This design was run with a modified .lib file in place of the original IHP SG13G2 PDK's. Gate delays, capacitances and power were changed (see the excerpt below), so these are not the results of the original IHP SG13G2. The PDK's .lef, .gds and wire RC files are unchanged.

<file path="src/rtl/mux_scan_ctrl.sv">
// Channel-scan sequencer for a 4:1 bit mux: steps sel over enabled channels,
// settles, samples dout and packs the four samples into a strobed word.
module mux_scan_ctrl #(
    parameter int SETTLE = 2,
    parameter int CNT_W  = 4
) (
    input  logic       clk,
    input  logic       reset,
    input  logic       start,
    input  logic       continuous,
    input  logic [3:0] ch_mask,
    input  logic       mux_dout,
    output logic [2:0] mux_sel,
    output logic       busy,
    output logic [3:0] word,
    output logic       word_valid
);

    typedef enum logic [1:0] {
        S_IDLE,
        S_SETTLE,
        S_SAMPLE,
        S_DONE
    } state_t;

    state_t           state_q;
    state_t           state_d;
    logic [3:0]       mask_q;
    logic [1:0]       ch_q;
    logic [CNT_W-1:0] cnt_q;
    logic [3:0]       buf_q;
    logic [3:0]       word_q;
    logic             valid_q;

    logic [3:0]       hi_mask;
    logic             has_next;
    logic             settle_done;
    logic             launch;
    logic             relaunch;

    function automatic logic [1:0] low_ch(input logic [3:0] m);
        logic [1:0] c;
        c = 2'd0;
        for (int i = 3; i >= 0; i--) begin
            if (m[i]) c = 2'(i);
        end
        return c;
    endfunction

    // Enabled channels strictly above the current one.
    assign hi_mask     = mask_q & (4'b1110 << ch_q);
    assign has_next    = |hi_mask;
    assign settle_done = (cnt_q == CNT_W'(SETTLE - 1));
    assign launch      = (state_q == S_IDLE) && start && (|ch_mask);
    assign relaunch    = (state_q == S_DONE) && continuous && (|ch_mask);

    always_ff @(posedge clk) begin
        if (reset) state_q <= S_IDLE;
        else       state_q <= state_d;
    end

    always_comb begin
        state_d = state_q;
        unique case (state_q)
            S_IDLE:   if (launch) state_d = S_SETTLE;
            S_SETTLE: if (settle_done) state_d = S_SAMPLE;
            S_SAMPLE: state_d = has_next ? S_SETTLE : S_DONE;
            S_DONE:   state_d = relaunch ? S_SETTLE : S_IDLE;
            default:  state_d = S_IDLE;
        endcase
    end

    always_comb begin
        busy    = (state_q != S_IDLE);
        mux_sel = 3'd0;
        if (state_q == S_SETTLE || state_q == S_SAMPLE) begin
            mux_sel = {1'b0, ch_q};
        end
    end

    always_ff @(posedge clk) begin
        if (reset) begin
            mask_q  <= 4'd0;
            ch_q    <= 2'd0;
            cnt_q   <= '0;
            buf_q   <= 4'd0;
            word_q  <= 4'd0;
            valid_q <= 1'b0;
        end else begin
            valid_q <= 1'b0;
            unique case (state_q)
                S_IDLE: begin
                    if (launch) begin
                        mask_q <= ch_mask;
                        buf_q  <= 4'd0;
                        ch_q   <= low_ch(ch_mask);
                        cnt_q  <= '0;
                    end
                end
                S_SETTLE: begin
                    cnt_q <= cnt_q + CNT_W'(1);
                end
                S_SAMPLE: begin
                    buf_q[ch_q] <= mux_dout;
                    cnt_q       <= '0;
                    if (has_next) ch_q <= low_ch(hi_mask);
                end
                S_DONE: begin
                    word_q  <= buf_q & mask_q;
                    valid_q <= 1'b1;
                    if (continuous) begin
                        mask_q <= ch_mask;
                        if (|ch_mask) begin
                            buf_q <= 4'd0;
                            ch_q  <= low_ch(ch_mask);
                            cnt_q <= '0;
                        end
                    end
                end
                default: ;
            endcase
        end
    end

    assign word       = word_q;
    assign word_valid = valid_q;

endmodule

</file>
<file path="config.mk">
export PLATFORM = ihp-sg13g2
export DESIGN_NAME = mux_scan_ctrl
export DESIGN_NICKNAME = d
export VERILOG_FILES = /design/src/rtl/mux_scan_ctrl.sv
export SDC_FILE = /design/constraint.sdc
export NUM_CORES = 1
export LEC_CHECK = 0
export ABC_AREA = 1
export BUFFER_PORTS_ARGS = -buffer_cell sg13g2_buf_2
export CORE_UTILIZATION = 30
export CTS_CLUSTER_SIZE = 6
export DETAILED_ROUTE_END_ITERATION = 16
export LIB_FILES = /design/modified/sg13g2_stdcell_typ_1p20V_25C.lib
export MAX_ROUTING_LAYER = Metal4
export PLACE_DENSITY = 0.48
export SYNTH_ARGS = -nofsm -noshare
export SYNTH_HDL_FRONTEND = slang
export SYNTH_SLANG_ARGS = --single-unit
</file>
<file path="constraint.sdc">
create_clock -name clk -period 0.8 [get_ports clk]
set_input_delay 0.16 -clock clk [delete_from_list [all_inputs] [get_ports clk]]
set_output_delay 0.16 -clock clk [all_outputs]
set_load 0.005 [all_outputs]
</file>
<file path="ihp-sg13g2_excerpts/config.mk">
# Some lines of ihp-sg13g2/config.mk
# The design's config.mk overrides what is set with ?=.
export DONT_USE_CELLS += \
sg13g2_lgcp_1 \
sg13g2_sighold \
sg13g2_slgcp_1 \
sg13g2_dfrbp_2
export CORE_MARGIN ?= 17.5
export PLACE_DENSITY ?= 0.65
export MIN_ROUTING_LAYER    ?= Metal2
export MAX_ROUTING_LAYER    ?= Metal5
</file>
<file path="ihp-sg13g2_excerpts/tech.lef">
# Some lines of ihp-sg13g2/lef/sg13g2_tech.lef
LAYER Metal2
  TYPE ROUTING ;
  DIRECTION VERTICAL ;
  PITCH 0.48 ;
  WIDTH 0.20 ;
END Metal2
LAYER Metal3
  TYPE ROUTING ;
  DIRECTION HORIZONTAL ;
  PITCH 0.42 ;
  WIDTH 0.20 ;
END Metal3
LAYER Metal4
  TYPE ROUTING ;
  DIRECTION VERTICAL ;
  PITCH 0.48 ;
  WIDTH 0.20 ;
END Metal4
LAYER Metal5
  TYPE ROUTING ;
  DIRECTION HORIZONTAL ;
  PITCH 0.42 ;
  WIDTH 0.20 ;
END Metal5
# Some lines of ihp-sg13g2/lef/sg13g2_stdcell.lef
SITE CoreSite
  CLASS CORE ;
  SIZE 0.48 BY 3.78 ;
END CoreSite
</file>
<file path="ihp-sg13g2_excerpts/setRC.tcl">
# Some lines of ihp-sg13g2/setRC.tcl
# Resistance in kohm and capacitance in pF, per um of wire. Final timing uses extracted values instead.
set_layer_rc -layer Metal2 -resistance 2.53519E-03 -capacitance 1.69121E-04
set_layer_rc -layer Metal3 -resistance 1.54329E-03 -capacitance 1.82832E-04
set_layer_rc -layer Metal4 -resistance 6.31424E-04 -capacitance 1.66454E-04
set_layer_rc -layer Metal5 -resistance 6.84051E-04 -capacitance 8.57431E-05
set_wire_rc -signal -resistance 2.07259E-03 -capacitance 1.73072E-04
set_wire_rc -clock -resistance 2.48603E-03 -capacitance 1.44812E-04
</file>
<file path="ihp-sg13g2_excerpts/modified/cells.lib">
/* modified .lib (not the original values) */
/* An excerpt, not the whole library; the values are the modified ones that the flow read. Cells:
   for some kinds of gate, the type with the most total area after synthesis (run 1). Some cells of
   the worst setup path after layout (run 1) are included. Delay tables are given for some arcs of
   that path, cut to the rows and columns near its slews and loads. The other tables are samples,
   cut to their first index points. Everything else is left out. */
/* /design/modified/sg13g2_stdcell_typ_1p20V_25C.lib (modified) */
library (sg13g2_stdcell_typ_1p20V_25C) {
  delay_model : table_lookup;
  capacitive_load_unit (1,pf);
  leakage_power_unit : "1pW";
  time_unit : "1ns";
  voltage_unit : "1V";
  nom_voltage : 1.2;
  power_lut_template (POWER_7x7ds1) {
    variable_1 : input_transition_time;
    variable_2 : total_output_net_capacitance;
  }
  lu_table_template (TIMING_DELAY_7x7ds1) {
    variable_1 : input_net_transition;
    variable_2 : total_output_net_capacitance;
  }
  power_lut_template (passive_POWER_7x1ds1) {
    variable_1 : input_transition_time;
  }
  cell (sg13g2_a21oi_1) {
    area : 9.072;
    cell_leakage_power : 41.2117;
    pin (Y) {
      direction : "output";
      function : "!((A1*A2)+B1)";
      max_capacitance : 0.3;
      timing () {
        related_pin : "A2";
        timing_sense : negative_unate;
        timing_type : combinational;
        cell_rise (TIMING_DELAY_7x7ds1) {
          index_1 ("0.0186, 0.0966, 0.174");
          index_2 ("0.001, 0.0234");
          values ( \
            "0.0439564, 0.149161", \
            "0.0664996, 0.17571", \
            "0.0801088, 0.197981" \
          );
        }
      }
      internal_power () {
        related_pin : "B1";
        rise_power (POWER_7x7ds1) {
          index_1 ("0.0186, 0.0966, 0.174");
          index_2 ("0.001, 0.0234, 0.039");
          values ( \
            "0.0015213, 0.00182483, 0.00179683", \
            "0.00148097, 0.00165601, 0.00168859", \
            "0.00158544, 0.00160408, 0.00164444" \
          );
        }
      }
    }
    pin (A1) {
      direction : "input";
      capacitance : 0.00337559;
    }
    pin (A2) {
      direction : "input";
      capacitance : 0.00341543;
    }
    pin (B1) {
      direction : "input";
      capacitance : 0.00322368;
    }
  }
  cell (sg13g2_buf_1) {
    area : 7.2576;
    cell_leakage_power : 54.0553;
    pin (X) {
      direction : "output";
      function : "A";
      max_capacitance : 0.3;
      timing () {
        related_pin : "A";
        timing_sense : positive_unate;
        timing_type : combinational;
        cell_fall (TIMING_DELAY_7x7ds1) {
          index_1 ("0.0186, 0.0966");
          index_2 ("0.001, 0.0234, 0.039");
          values ( \
            "0.0342539, 0.0701292, 0.0928031", \
            "0.0555628, 0.0923884, 0.115105" \
          );
        }
      }
    }
    pin (A) {
      direction : "input";
      capacitance : 0.0024671;
    }
  }
  cell (sg13g2_buf_2) {
    area : 9.072;
    pin (X) {
      direction : "output";
      function : "A";
      max_capacitance : 0.6;
      timing () {
        related_pin : "A";
        timing_sense : positive_unate;
        timing_type : combinational;
        cell_rise (TIMING_DELAY_7x7ds1) {
          index_1 ("0.0186, 0.0966");
          index_2 ("0.001, 0.0468");
          values ( \
            "0.0364444, 0.0820313", \
            "0.0607805, 0.10707" \
          );
        }
      }
    }
    pin (A) {
      direction : "input";
      capacitance : 0.00285499;
    }
  }
  cell (sg13g2_dfrbpq_1) {
    area : 48.9888;
    cell_leakage_power : 301.204;
    pin (Q) {
      direction : "output";
      function : "IQ";
      max_capacitance : 0.3;
    }
    pin (CLK) {
      direction : "input";
      capacitance : 0.00315744;
      internal_power () {
        rise_power (passive_POWER_7x1ds1) {
          index_1 ("0.0186, 0.0966");
          values ( \
            "0.0079537, 0.00767556" \
          );
        }
      }
    }
    pin (D) {
      direction : "input";
      capacitance : 0.00161837;
    }
    pin (RESET_B) {
      direction : "input";
      capacitance : 0.00579879;
    }
    ff (IQ,IQN) {
      clear : "RESET_B'";
      clocked_on : "CLK";
      next_state : "D";
    }
  }
  cell (sg13g2_dfrbpq_2) {
    area : 50.8032;
    pin (Q) {
      direction : "output";
      function : "IQ";
      max_capacitance : 0.6;
      timing () {
        related_pin : "CLK";
        timing_sense : non_unate;
        timing_type : rising_edge;
        cell_fall (TIMING_DELAY_7x7ds1) {
          index_1 ("0.0186, 0.0966");
          index_2 ("0.001, 0.0468");
          values ( \
            "0.105081, 0.144376", \
            "0.128755, 0.168005" \
          );
        }
      }
    }
    pin (CLK) {
      direction : "input";
      capacitance : 0.00316813;
    }
    pin (D) {
      direction : "input";
      capacitance : 0.00162254;
    }
    pin (RESET_B) {
      direction : "input";
      capacitance : 0.00584902;
    }
    ff (IQ,IQN) {
      clear : "RESET_B'";
      clocked_on : "CLK";
      next_state : "D";
    }
  }
  cell (sg13g2_inv_1) {
    area : 5.4432;
    cell_leakage_power : 42.2121;
    pin (Y) {
      direction : "output";
      function : "!(A)";
      max_capacitance : 0.3;
    }
    pin (A) {
      direction : "input";
      capacitance : 0.0041578;
    }
  }
  cell (sg13g2_inv_4) {
    area : 10.8864;
    pin (Y) {
      direction : "output";
      function : "!(A)";
      max_capacitance : 1.2;
      timing () {
        related_pin : "A";
        timing_sense : negative_unate;
        timing_type : combinational;
        cell_rise (TIMING_DELAY_7x7ds1) {
          index_1 ("0.0186, 0.0966");
          index_2 ("0.001, 0.0936");
          values ( \
            "0.0123654, 0.0624631", \
            "0.0229888, 0.0938498" \
          );
        }
      }
    }
    pin (A) {
      direction : "input";
      capacitance : 0.0162706;
    }
  }
  cell (sg13g2_nand2_2) {
    area : 10.8864;
    pin (Y) {
      direction : "output";
      function : "!(A*B)";
      max_capacitance : 0.6;
      timing () {
        related_pin : "B";
        timing_sense : negative_unate;
        timing_type : combinational;
        cell_fall (TIMING_DELAY_7x7ds1) {
          index_1 ("0.0186, 0.0966, 0.174");
          index_2 ("0.001, 0.0468");
          values ( \
            "0.029515, 0.117203", \
            "0.0504728, 0.149735", \
            "0.0622391, 0.177499" \
          );
        }
      }
    }
    pin (A) {
      direction : "input";
      capacitance : 0.00547979;
    }
    pin (B) {
      direction : "input";
      capacitance : 0.00559887;
    }
  }
  cell (sg13g2_nand3_1) {
    area : 9.072;
    cell_leakage_power : 34.8739;
    pin (Y) {
      direction : "output";
      function : "!(A*B*C)";
      max_capacitance : 0.3;
    }
    pin (A) {
      direction : "input";
      capacitance : 0.00282217;
    }
    pin (B) {
      direction : "input";
      capacitance : 0.0029493;
    }
    pin (C) {
      direction : "input";
      capacitance : 0.00291959;
    }
  }
  cell (sg13g2_nor2_1) {
    area : 7.2576;
    cell_leakage_power : 60.5342;
    pin (Y) {
      direction : "output";
      function : "!(A+B)";
      max_capacitance : 0.3;
      timing () {
        related_pin : "A";
        timing_sense : negative_unate;
        timing_type : combinational;
        cell_rise (TIMING_DELAY_7x7ds1) {
          index_1 ("0.0186, 0.0966");
          index_2 ("0.001, 0.0234");
          values ( \
            "0.0243298, 0.100292", \
            "0.0380541, 0.118343" \
          );
        }
      }
      internal_power () {
        related_pin : "B";
        rise_power (POWER_7x7ds1) {
          index_1 ("0.0186, 0.0966");
          index_2 ("0.001, 0.0234, 0.039");
          values ( \
            "0.00126675, 0.00150368, 0.0015051", \
            "0.00121944, 0.00136004, 0.00138018" \
          );
        }
      }
    }
    pin (A) {
      direction : "input";
      capacitance : 0.00337515;
    }
    pin (B) {
      direction : "input";
      capacitance : 0.00324016;
    }
  }
  cell (sg13g2_o21ai_1) {
    area : 9.072;
    cell_leakage_power : 48.1232;
    pin (Y) {
      direction : "output";
      function : "!((A1+A2)*B1)";
      max_capacitance : 0.3;
      timing () {
        related_pin : "A1";
        timing_sense : negative_unate;
        timing_type : combinational;
        cell_rise (TIMING_DELAY_7x7ds1) {
          index_1 ("0.0186, 0.0966, 0.174");
          index_2 ("0.001, 0.0234, 0.039");
          values ( \
            "0.0394365, 0.13194, 0.195281", \
            "0.0562555, 0.151059, 0.214566", \
            "0.0671916, 0.167421, 0.231161" \
          );
        }
      }
    }
    pin (A1) {
      direction : "input";
      capacitance : 0.00384357;
    }
    pin (A2) {
      direction : "input";
      capacitance : 0.00380828;
    }
    pin (B1) {
      direction : "input";
      capacitance : 0.00365898;
    }
  }
  cell (sg13g2_tiehi) {
    area : 7.2576;
    cell_leakage_power : 30.1944;
    pin (L_HI) {
      direction : "output";
      function : "1";
    }
  }
}
</file>
Results with the modified .lib:
==> Cells and area after synthesis (run 1), for the excerpt's cell types <==
{ "synth_cells_by_type": {"columns": ["lib_cell", "n", "area_um2"], "rows": [
  ["dfrbpq_1", 21, 1028.8],
  ["nor2_1", 35, 254.0],
  ["a21oi_1", 13, 117.9],
  ["o21ai_1", 13, 117.9],
  ["inv_1", 21, 114.3],
  ["nand3_1", 5, 45.4],
  ["nand2_2", 3, 32.7],
  ["buf_1", 2, 14.5],
  ["inv_4", 1, 10.9],
  ["tiehi", 1, 7.3],
  ["other types (10)", 46, 437.3],
  ["total", 161, 2180.9]
]} }

==> Cell delays on the worst setup path of the routed design (run 1) <==
With extracted wires. A load is pins plus wire; the timer also models wire resistance, so a delay can differ from the table's value at that load.
{ "layout_path_start": {"path_type": "register to output", "launch_clock_arrival_ns": 0.1188} }
{ "layout_path_arcs": {"columns": ["lib_cell", "arc", "edge_in_out", "input_wire_delay_ns", "input_transition_ns", "output_load_pF", "arc_delay_ns"], "rows": [
  ["dfrbpq_2", "CLK -> Q", "rise -> fall", 0.0000, 0.0280, 0.0371, 0.1385],
  ["inv_4", "A -> Y", "fall -> rise", 0.0006, 0.0438, 0.0109, 0.0218],
  ["nand2_2", "B -> Y", "rise -> fall", 0.0001, 0.0168, 0.0159, 0.0574],
  ["buf_1", "A -> X", "fall -> fall", 0.0002, 0.0568, 0.0182, 0.0725],
  ["a21oi_1", "A2 -> Y", "fall -> rise", 0.0002, 0.0423, 0.0051, 0.0702],
  ["buf_2", "A -> X", "rise -> rise", 0.0001, 0.0583, 0.0077, 0.0556]
]} }
{ "layout_capture": {"arrival_time_ns": 0.5360, "required_ns": 0.6400, "path_slack_ns": 0.1040} }

Results with the modified .lib:
==> results of run 1 <==
==> registers in the layout (all words and copies together), names as in the netlist <==
register and count:
buf_q 4, cnt_q 4, mask_q 4, word 4, ch_q 2, state_q 2, word_valid 1
==> kinds of logic after synthesis <==
logic type / share of synthesized area
and+or+nand+nor: 0.337
AOI/OAI and AO/OA: 0.114
buffers and inverters: 0.0707
DFF: 0.472
other: 0.00666
==> per-stage QoR <==
step / util / worst slack, ns
floorplan: - / 0.243
global placement: 0.353 / 0.123
detailed placement: 0.353 / 0.113
CTS: 0.367 / 0.0473
global route: 0.369 / 0.0345
finish: 0.369 / 0.104
==> area by class of cell <==
cell class,instances,area (um2)
Tie cell,22,160
Clock buffer,8,99.8
Multi-Input combinational cell,112,983
Timing Repair Buffer,23,196
Inverter,24,140
Fill cell,485,4460
Sequential cell,21,1030
==> worst max-delay path, stage by stage, from the launching register on <==
cell,delay (ns)
dfrbpq_2,0.14
inv_4,0.02
nand2_2,0.06
buf_1,0.07
a21oi_1,0.07
buf_2,0.06
==> power breakdown <==
part / internal [mW] / total [mW] / switching [mW]
Sequential: 1.10 / 1.15 / 0.0498
Clock: 0.197 / 0.452 / 0.256
Combinational: 0.0962 / 0.360 / 0.264
Total: 1.39 / 1.96 / 0.569
==> worst min-delay path by stage <==
stage             from  slack (ns)      end  cells past startpoint
2_1_floorplan  word[3]        0.18  word[3]                      2
3_3_place_gp   word[0]        0.18  word[0]                      2
3_5_place_dp   word[3]        0.19  word[3]                      2
4_1_cts          reset        0.14  word[0]                      2
5_1_grt          reset        0.14  word[0]                      2
6_report         reset        0.14  word[0]                      2
==> repair_timing <==
action	CTS	global route
setup buffers	0	2
gates resized for setup	0	1
setup endpoints to repair	0	2
==> synth_stat cells (2+ instances only) <==
library cell  instances
a21oi_1              13
buf_1                 2
dfrbpq_1             21
inv_1                21
inv_2                 2
nand2_1               5
nand2_2               3
nand3_1               5
nor2_1               35
nor2_2                4
nor2b_1              14
nor2b_2               2
nor3_1               14
nor3_2                2
o21ai_1              13
==> layer usage <==
| metal | up-vias | track usage | routed length (um) |
|---|---|---|---|
| Metal1 | 604 | - | - |
| Metal2 | 469 | 0.110 | 2210 |
| Metal3 | 11 | 0.0689 | 1780 |
| Metal4 | 0 | 0 | 42 |
| Metal5 | - | - | 0 |
==> out/qor.csv, run 1 <==
metric,value,unit
max-fanout violation count,0,
Final min period,0.696,ns
CTS buffer count,5,
via count,1084,
Placed Area,0.00249,mm2
Yosys cell types,20,
initial antenna violation count,0,
PwrDens,751,mW/mm2
crit path kind,register to output port,
final setup vio count,0,
initial drt markers,29,
largest net degree at the start of global routing,9,
yosys warns,1,
Critical Path Start,state_q[0],
reg2reg end,ch_q[0],
later-pin clock latency in the skew report,0.12,ns
Mapped Area,0.00218,mm2
Crit Reg-Reg Startpoint,state_q[0],
final design instance area without fill,0.00261,mm2
largest cells by area after synthesis,"dfrbpq_1 (47%), nor2_1 (12%), nor2b_1 (5.8%)",
clk buf depth,2,
n_diodes,0,
unrepaired setup endpoints after global routing,no,
hold buffer count at CTS,0,
leakage power,148,nW
most frequent cells in the layout,"nor2_1 (35), inv_1 (21), tiehi (21)",
Initial DRT Pass Iterations,3,
Max IR drop VDD,5.50,mV
Worst Tran Pin Value,0.127,ns
die height,120,um
leading area contributor after synthesis,dfrbpq_1,
DR DRC count,0,
status,completed,
gpl congestion,0.560,
Max Fclk,1440,MHz
root buffer cell,buf_4,
CTS tree,built,
hold_ws,0.140,ns
crit path to,mux_sel[0],
"Avg Cell Area, Syn",13.5,um2
worst min-delay path category,primary input to register,
R2R setup slack,0.16,ns
row cnt,22,
Syn Inst Count,161,
"Primary FF master, synth",dfrbpq_1,
full die area,0.0145,mm2
critical path launch point type,register,
CORE AREA,0.00707,mm2
first-pass GRT wire length,6880,um
crit path DAT,0.54,ns
vias in the first global route,1133,
Crit. End Element,output port,
width of the die,120,um
GR Util All Layers,0.0606,
Hold Fails Final Rpt,0,
worst-path fanout max,5,
final clock skew,0.00313,ns
"commonest non-fill, non-tap cell in the layout",nor2_1,
dpl hpwl,3280,um
# IOs,18,
Rel. slew slack,0.949,
starting density of the core,0.309,
Tapcells,0,
Yosys top cell area share,0.472,
R2R depth,9,
H-tree Lvls,2,
maxcap violations,0,
Routed WL,4030,um
Via density,5.16,
total chip power,1.96,mW
Synth Register Bits,21,
# clock sinks,21,
share of cells above drive strength 1,0.186,
final slew viol count,0,
part of the Yosys area used for sequential elements,0.472,
Layout Nets,218,
post-route non-filler standard cell count,210,
Fin Setup TNS,0,ns
post-route ant nets,0,
clock transition at the registers of the reported paths,0.03,ns
WP data required,0.64,ns
gr ovfl total,0,
IO Port Bufs,16,
Layout area overhead,19.6,%
Cell Count Post-Placement,200,
Tcrit/Tclk final,0.870,
Avg WL per Cell,19.2,um
Power figures use the tool's default switching activity.
==> inputs of run 2 (changes only) <==
--- a/config.mk
+++ b/config.mk
@@ -5,7 +5,6 @@
 export SDC_FILE = /design/constraint.sdc
 export NUM_CORES = 1
 export LEC_CHECK = 0
-export ABC_AREA = 1
 export BUFFER_PORTS_ARGS = -buffer_cell sg13g2_buf_2
 export CORE_UTILIZATION = 30
 export CTS_CLUSTER_SIZE = 6
Results with the modified .lib:
==> run 2 against run 1 <==
Against the previous run: routed wire length up 4.7%; critical path type is now register to register; combinational power increased by 12%; worst setup slack got worse by 0.048 ns; power rose by 2.0%; critical endpoint is now ch_q[0]; clock-buffer cell count did not move; sequential cell count stayed put; die area is 1.4% lower; synthesized cell count decreased by 13%.
==> out/qor.csv, run 2 <==
metric,value,unit
final clock skew,0.00260,ns
CP max stage delay,0.19,ns
largest net degree at the start of global routing,9,
gr ovfl total,0,
"commonest non-fill, non-tap cell in the layout",a21oi_1,
crit path max-delay cell type,mux2_1,
Reg power frac,0.569,
initial antenna violation count,0,
initial drt markers,36,
R2R setup slack,0.06,ns
R2R depth,5,
worst min-delay path category,primary input to register,
leading area contributor after synthesis,dfrbpq_1,
"Primary FF master, synth",dfrbpq_1,
starting density of the core,0.321,
CTS buffer count,5,
Cell Count Post-Placement,194,
Switching Share,0.285,
hold path cells,2,
yosys warns,1,
full die area,0.0143,mm2
final slew viol count,0,
Hold Crit Start,reset,
post-synthesis xor/xnor area fraction,0,
Layout area overhead,24.7,%
reg2reg end,ch_q[0],
maxcap violations,0,
H-tree Lvls,2,
Via density,5.45,
post-route non-filler standard cell count,203,
main combinational cell family by area after synthesis,simple AND/OR/NAND/NOR gates,
Post-synth top cells,"a21oi_1 (23), dfrbpq_1 (21), nor2_1 (17)",
PwrDens,749,mW/mm2
die height,119,um
part of the Yosys area used for sequential elements,0.481,
Crit Reg-Reg Startpoint,ch_q[0],
internal power,1.43,mW
Crit. End Element,register,
Final min period,0.744,ns
"Endpoint, Worst Hold",cnt_q[3],
via count,1106,
Max Fclk,1340,MHz
share of cells above drive strength 1,0.167,
DR DRC count,0,
Rel. slew slack,0.936,
# IOs,18,
Tapcells,0,
Net Switching,569,uW
Initial DRT Pass Iterations,4,
first-pass GRT wire length,6830,um
clock transition at the registers of the reported paths,0.03,ns
# clock sinks,21,
GR Util All Layers,0.0607,
total chip power,2.00,mW
Routed WL,4220,um
crit-path cells,nand2_1 > a21oi_1 > a221oi_1 > mux2_1 > nor2_1,
Yosys top cell area share,0.481,
combinational share of power,0.202,
crit path DAT,0.79,ns
IO Port Bufs,16,
Placed Area,0.00255,mm2
most frequent cells in the layout,"a21oi_1 (23), tiehi (21), buf_1 (21)",
"Avg Cell Area, Syn",15.3,um2
most common cell in the netlist,a21oi_1,
Mapped Area,0.00214,mm2
setup ws final,0.0558,ns
post-synthesis mux area share,0.0433,
dpl hpwl,3500,um
crit path kind,register to register,
status,completed,
n_diodes,0,
Syn Inst Count,140,
row cnt,21,
number of fill cells,453,
post-route ant nets,0,
Worst Tran Pin Value,0.161,ns
max-fanout violation count,0,
Synth Register Bits,21,
CTS tree,built,
clk buf depth,2,
Layout Nets,211,
Avg WL per Cell,20.8,um
hold_ws,0.149,ns
root buffer cell,buf_4,
Fin Setup TNS,0,ns
gpl congestion,0.588,
Clock power frac,0.229,
WP data required,0.85,ns
vias in the first global route,1136,
Util after Layout,0.400,
width of the die,119,um
compound-cell area share of the yosys netlist,0.170,
final design instance area without fill,0.00267,mm2
Tcrit/Tclk final,0.930,
critical path launch point type,register,
later-pin clock latency in the skew report,0.12,ns
Yosys cell types,28,
pre-CTS WS,-0.0338,ns
largest cells by area after synthesis,"dfrbpq_1 (48%), a21oi_1 (9.8%), nor2_1 (5.8%)",
leakage power,132,nW
Max IR drop VDD,4.33,mV
post-synthesis simple-gate area fraction,0.254,
final setup vio count,0,
unrepaired setup endpoints after global routing,no,
Hold Fails Final Rpt,0,
CORE AREA,0.00667,mm2
worst-path fanout max,7,
==> run 2: power groups by stage <==
stage,Clock (mW),Sequential [mW],Combinational (mW)
detailed placement,0,1.14,0.397
global route,0.530,1.14,0.455
floorplan,0,1.13,0.268
finish,0.457,1.14,0.404
global placement,0,1.14,0.395
CTS,0.482,1.13,0.403
==> run 2: worst max path at each step <==
stage | start | end | slack, ns | cells past startpoint
finish | ch_q[0] | ch_q[0] | 0.06 | 5
global route | ch_q[0] | ch_q[0] | 0.02 | 5
CTS | state_q[1] | mux_sel[1] | 0.02 | 5
detailed placement | ch_mask[3] | ch_q[0] | -0.03 | 6
global placement | ch_mask[3] | ch_q[0] | -0.01 | 6
floorplan | ch_mask[3] | ch_q[0] | 0.002 | 5
==> run 2: routing by layer <==
layer,wire [um],vias to the layer above,part of all wire,track usage
Metal1,-,610,-,-
Metal2,2210,490,0.52,0.105
Metal3,1970,6,0.47,0.0734
Metal4,41,0,0.0097,0
Metal5,0,-,0,-
==> run 2: cells by family after synthesis <==
group / Yosys count
compound gates: 37
buf+inv: 12
flops: 21
mux: 5
other cells: 2
simple gates: 63
==> run 2: layout make-up <==
cell class,instances,area (um2),area share
clock buffers,8,99.8,0.0374
inverters,8,49.0,0.0184
multi-input cells,105,1010,0.377
flip-flops and latches,21,1030,0.387
tie cells,22,160,0.0599
repair buffers,39,321,0.120
==> run 2: what timing repair did <==
action	4_1_cts	5_1_grt
setup buffers	0	1
gates resized for setup	1	2
hold buffers	0	0
gates cloned	0	0
pin swaps	0	0
setup endpoints to repair	2	3
==> run 2: worst max-delay path: cells and delay by family, from the launching register on <==
| family | cells | cell delay (ns) |
|---|---|---|
| and+or+nand+nor | 2 | 0.09 |
| AOI/OAI and AO/OA | 2 | 0.24 |
| muxes | 1 | 0.19 |
| DFF | 1 | 0.15 |
==> inputs of run 3 (changes only) <==
--- a/config.mk
+++ b/config.mk
@@ -12,6 +12,7 @@
 export LIB_FILES = /design/modified/sg13g2_stdcell_typ_1p20V_25C.lib
 export MAX_ROUTING_LAYER = Metal4
 export PLACE_DENSITY = 0.48
+export REMOVE_ABC_BUFFERS = 1
 export SYNTH_ARGS = -nofsm -noshare
 export SYNTH_HDL_FRONTEND = slang
 export SYNTH_SLANG_ARGS = --single-unit
Results with the modified .lib:
==> run 3 against run 2 <==
Against the previous run: worst hold slack worse by 0.0042 ns; sequential power hardly changed; clock power hardly changed; via count is 0.63% lower; largest power group unchanged.
==> out/qor.csv, run 3 (synthesis results as in run 2) <==
metric,value,unit
status,completed,
DRT Metal2 WL,2030,um
R2R setup slack,0.08,ns
CORE AREA,0.00667,mm2
clock transition at the registers of the reported paths,0.03,ns
first-pass GRT wire length,6700,um
crit path max-delay cell type,dfrbpq_1,
worst-path fanout max,8,
# clock sinks,21,
R2R depth,5,
worst min-delay path category,primary input to register,
post-route ant nets,0,
Metal3 WL post-DR,2060,um
Critical Path Start,state_q[1],
Rel. slew slack,0.944,
largest net degree at the start of global routing,9,
GR Util All Layers,0.0597,
Final min period,0.737,ns
leakage power,133,nW
final clock skew,0.00256,ns
most frequent cells in the layout,"a21oi_1 (23), buf_1 (23), tiehi (21)",
IO Port Bufs,16,
Via density,5.36,
WP data required,0.64,ns
unrepaired setup endpoints after global routing,no,
hold path cells,2,
reg2reg end,buf_q[3],
Avg WL per Cell,20.2,um
max-fanout violation count,0,
Hold Fails Final Rpt,0,
DR DRC count,0,
critical path launch point type,register,
Max IR drop VDD,6.64,mV
CP max stage delay,0.16,ns
Max Fclk,1360,MHz
number of fill cells,439,
crit path DAT,0.58,ns
gr ovfl total,0,
row cnt,21,
crit-path cells,inv_1 > nand2_2 > a21oi_1 > buf_2,
CP top delay family,flip-flops,
buffers plus inverters on the worst setup path,2,
starting density of the core,0.321,
Seq. cell area,0.00103,mm2
final slew viol count,0,
root buffer cell,buf_4,
maxcap violations,0,
Tapcells,0,
CTS tree,built,
Routed WL,4140,um
Hold Crit Start,reset,
full die area,0.0143,mm2
hold buffer count at CTS,0,
# IOs,18,
initial drt markers,67,
PwrDens,750,mW/mm2
via count,1099,
vias in the first global route,1180,
dpl hpwl,3420,um
Crit Reg-Reg Startpoint,state_q[1],
"Endpoint, Worst Hold",cnt_q[0],
crit path kind,register to output port,
share of cells above drive strength 1,0.161,
Crit. End Element,output port,
Metal4 wire len,50,um
CTS buffer count,5,
n_diodes,0,
H-tree Lvls,2,
hold_ws,0.145,ns
clk buf depth,2,
gpl congestion,0.619,
die height,119,um
Layout area overhead,25.3,%
multi-input logic area,0.00101,mm2
Layout Nets,213,
total chip power,2.01,mW
Worst Tran Pin Value,0.141,ns
initial antenna violation count,0,
width of the die,119,um
Tcrit/Tclk final,0.921,
later-pin clock latency in the skew report,0.12,ns
Initial DRT Pass Iterations,4,
cell depth of the worst setup path,4,
final setup vio count,0,
-- run 3: where the power goes --
group          switching (mW)  internal, mW
sequential             0.0527          1.09
combinational           0.260         0.151
clock                   0.263         0.197
total                   0.576          1.43
-- run 3: worst reg2reg max path: cells and delay by family (launching register included) --
family / cells / stage delay, ns
buffers and inverters: 1 / 0.10
AOI/OAI and AO/OA: 1 / 0.07
and+or+nand+nor: 3 / 0.31
DFF: 1 / 0.17
-- run 3: layout make-up --
class	instances	share of cell area
clock buffer	8	0.0372
tie	22	0.0596
inverter	8	0.0183
multi-input combinational	105	0.375
timing repair buffer	41	0.125
sequential	21	0.385
-- run 3: repair_timing --
action / CTS / global route
resized for setup: 1 / 1
setup buffers: 0 / 3
pin swaps: 0 / 1
hold endpoints to repair: 0 / 0
setup endpoints to repair: 2 / 3
-- run 3: worst max path at each step --
stage / to / slack (ns)
after CTS: ch_q[0] / 0.02
after detailed placement: ch_q[0] / -0.03
after global placement: ch_q[0] / -0.01
after global routing: mux_sel[1] / 0.02
final: mux_sel[1] / 0.06
after floorplan: ch_q[0] / 0.002
-- run 3: through the flow --
| stage | setup slack [ns] | util | instances | setup TNS (ns) | instance area, um2 |
|---|---|---|---|---|---|
| final | 0.0631 | 0.402 | 205 | 0 | 2680 |
| after detailed placement | -0.0320 | 0.383 | 194 | -0.0397 | 2550 |
| after CTS | 0.0246 | 0.398 | 202 | 0 | 2650 |
| after floorplan | 0.00194 | - | 156 | 0 | 2240 |
| after global placement | -0.0145 | 0.383 | 194 | -0.0145 | 2550 |
| after global routing | 0.0175 | 0.402 | 205 | 0 | 2680 |
-- run 3: per-layer routing --
layer,up-vias,GRT usage,share of wire
Metal1,610,-,-
Metal2,472,0.0955,0.49
Metal3,17,0.0777,0.50
Metal4,0,0,0.012
Metal5,-,-,0
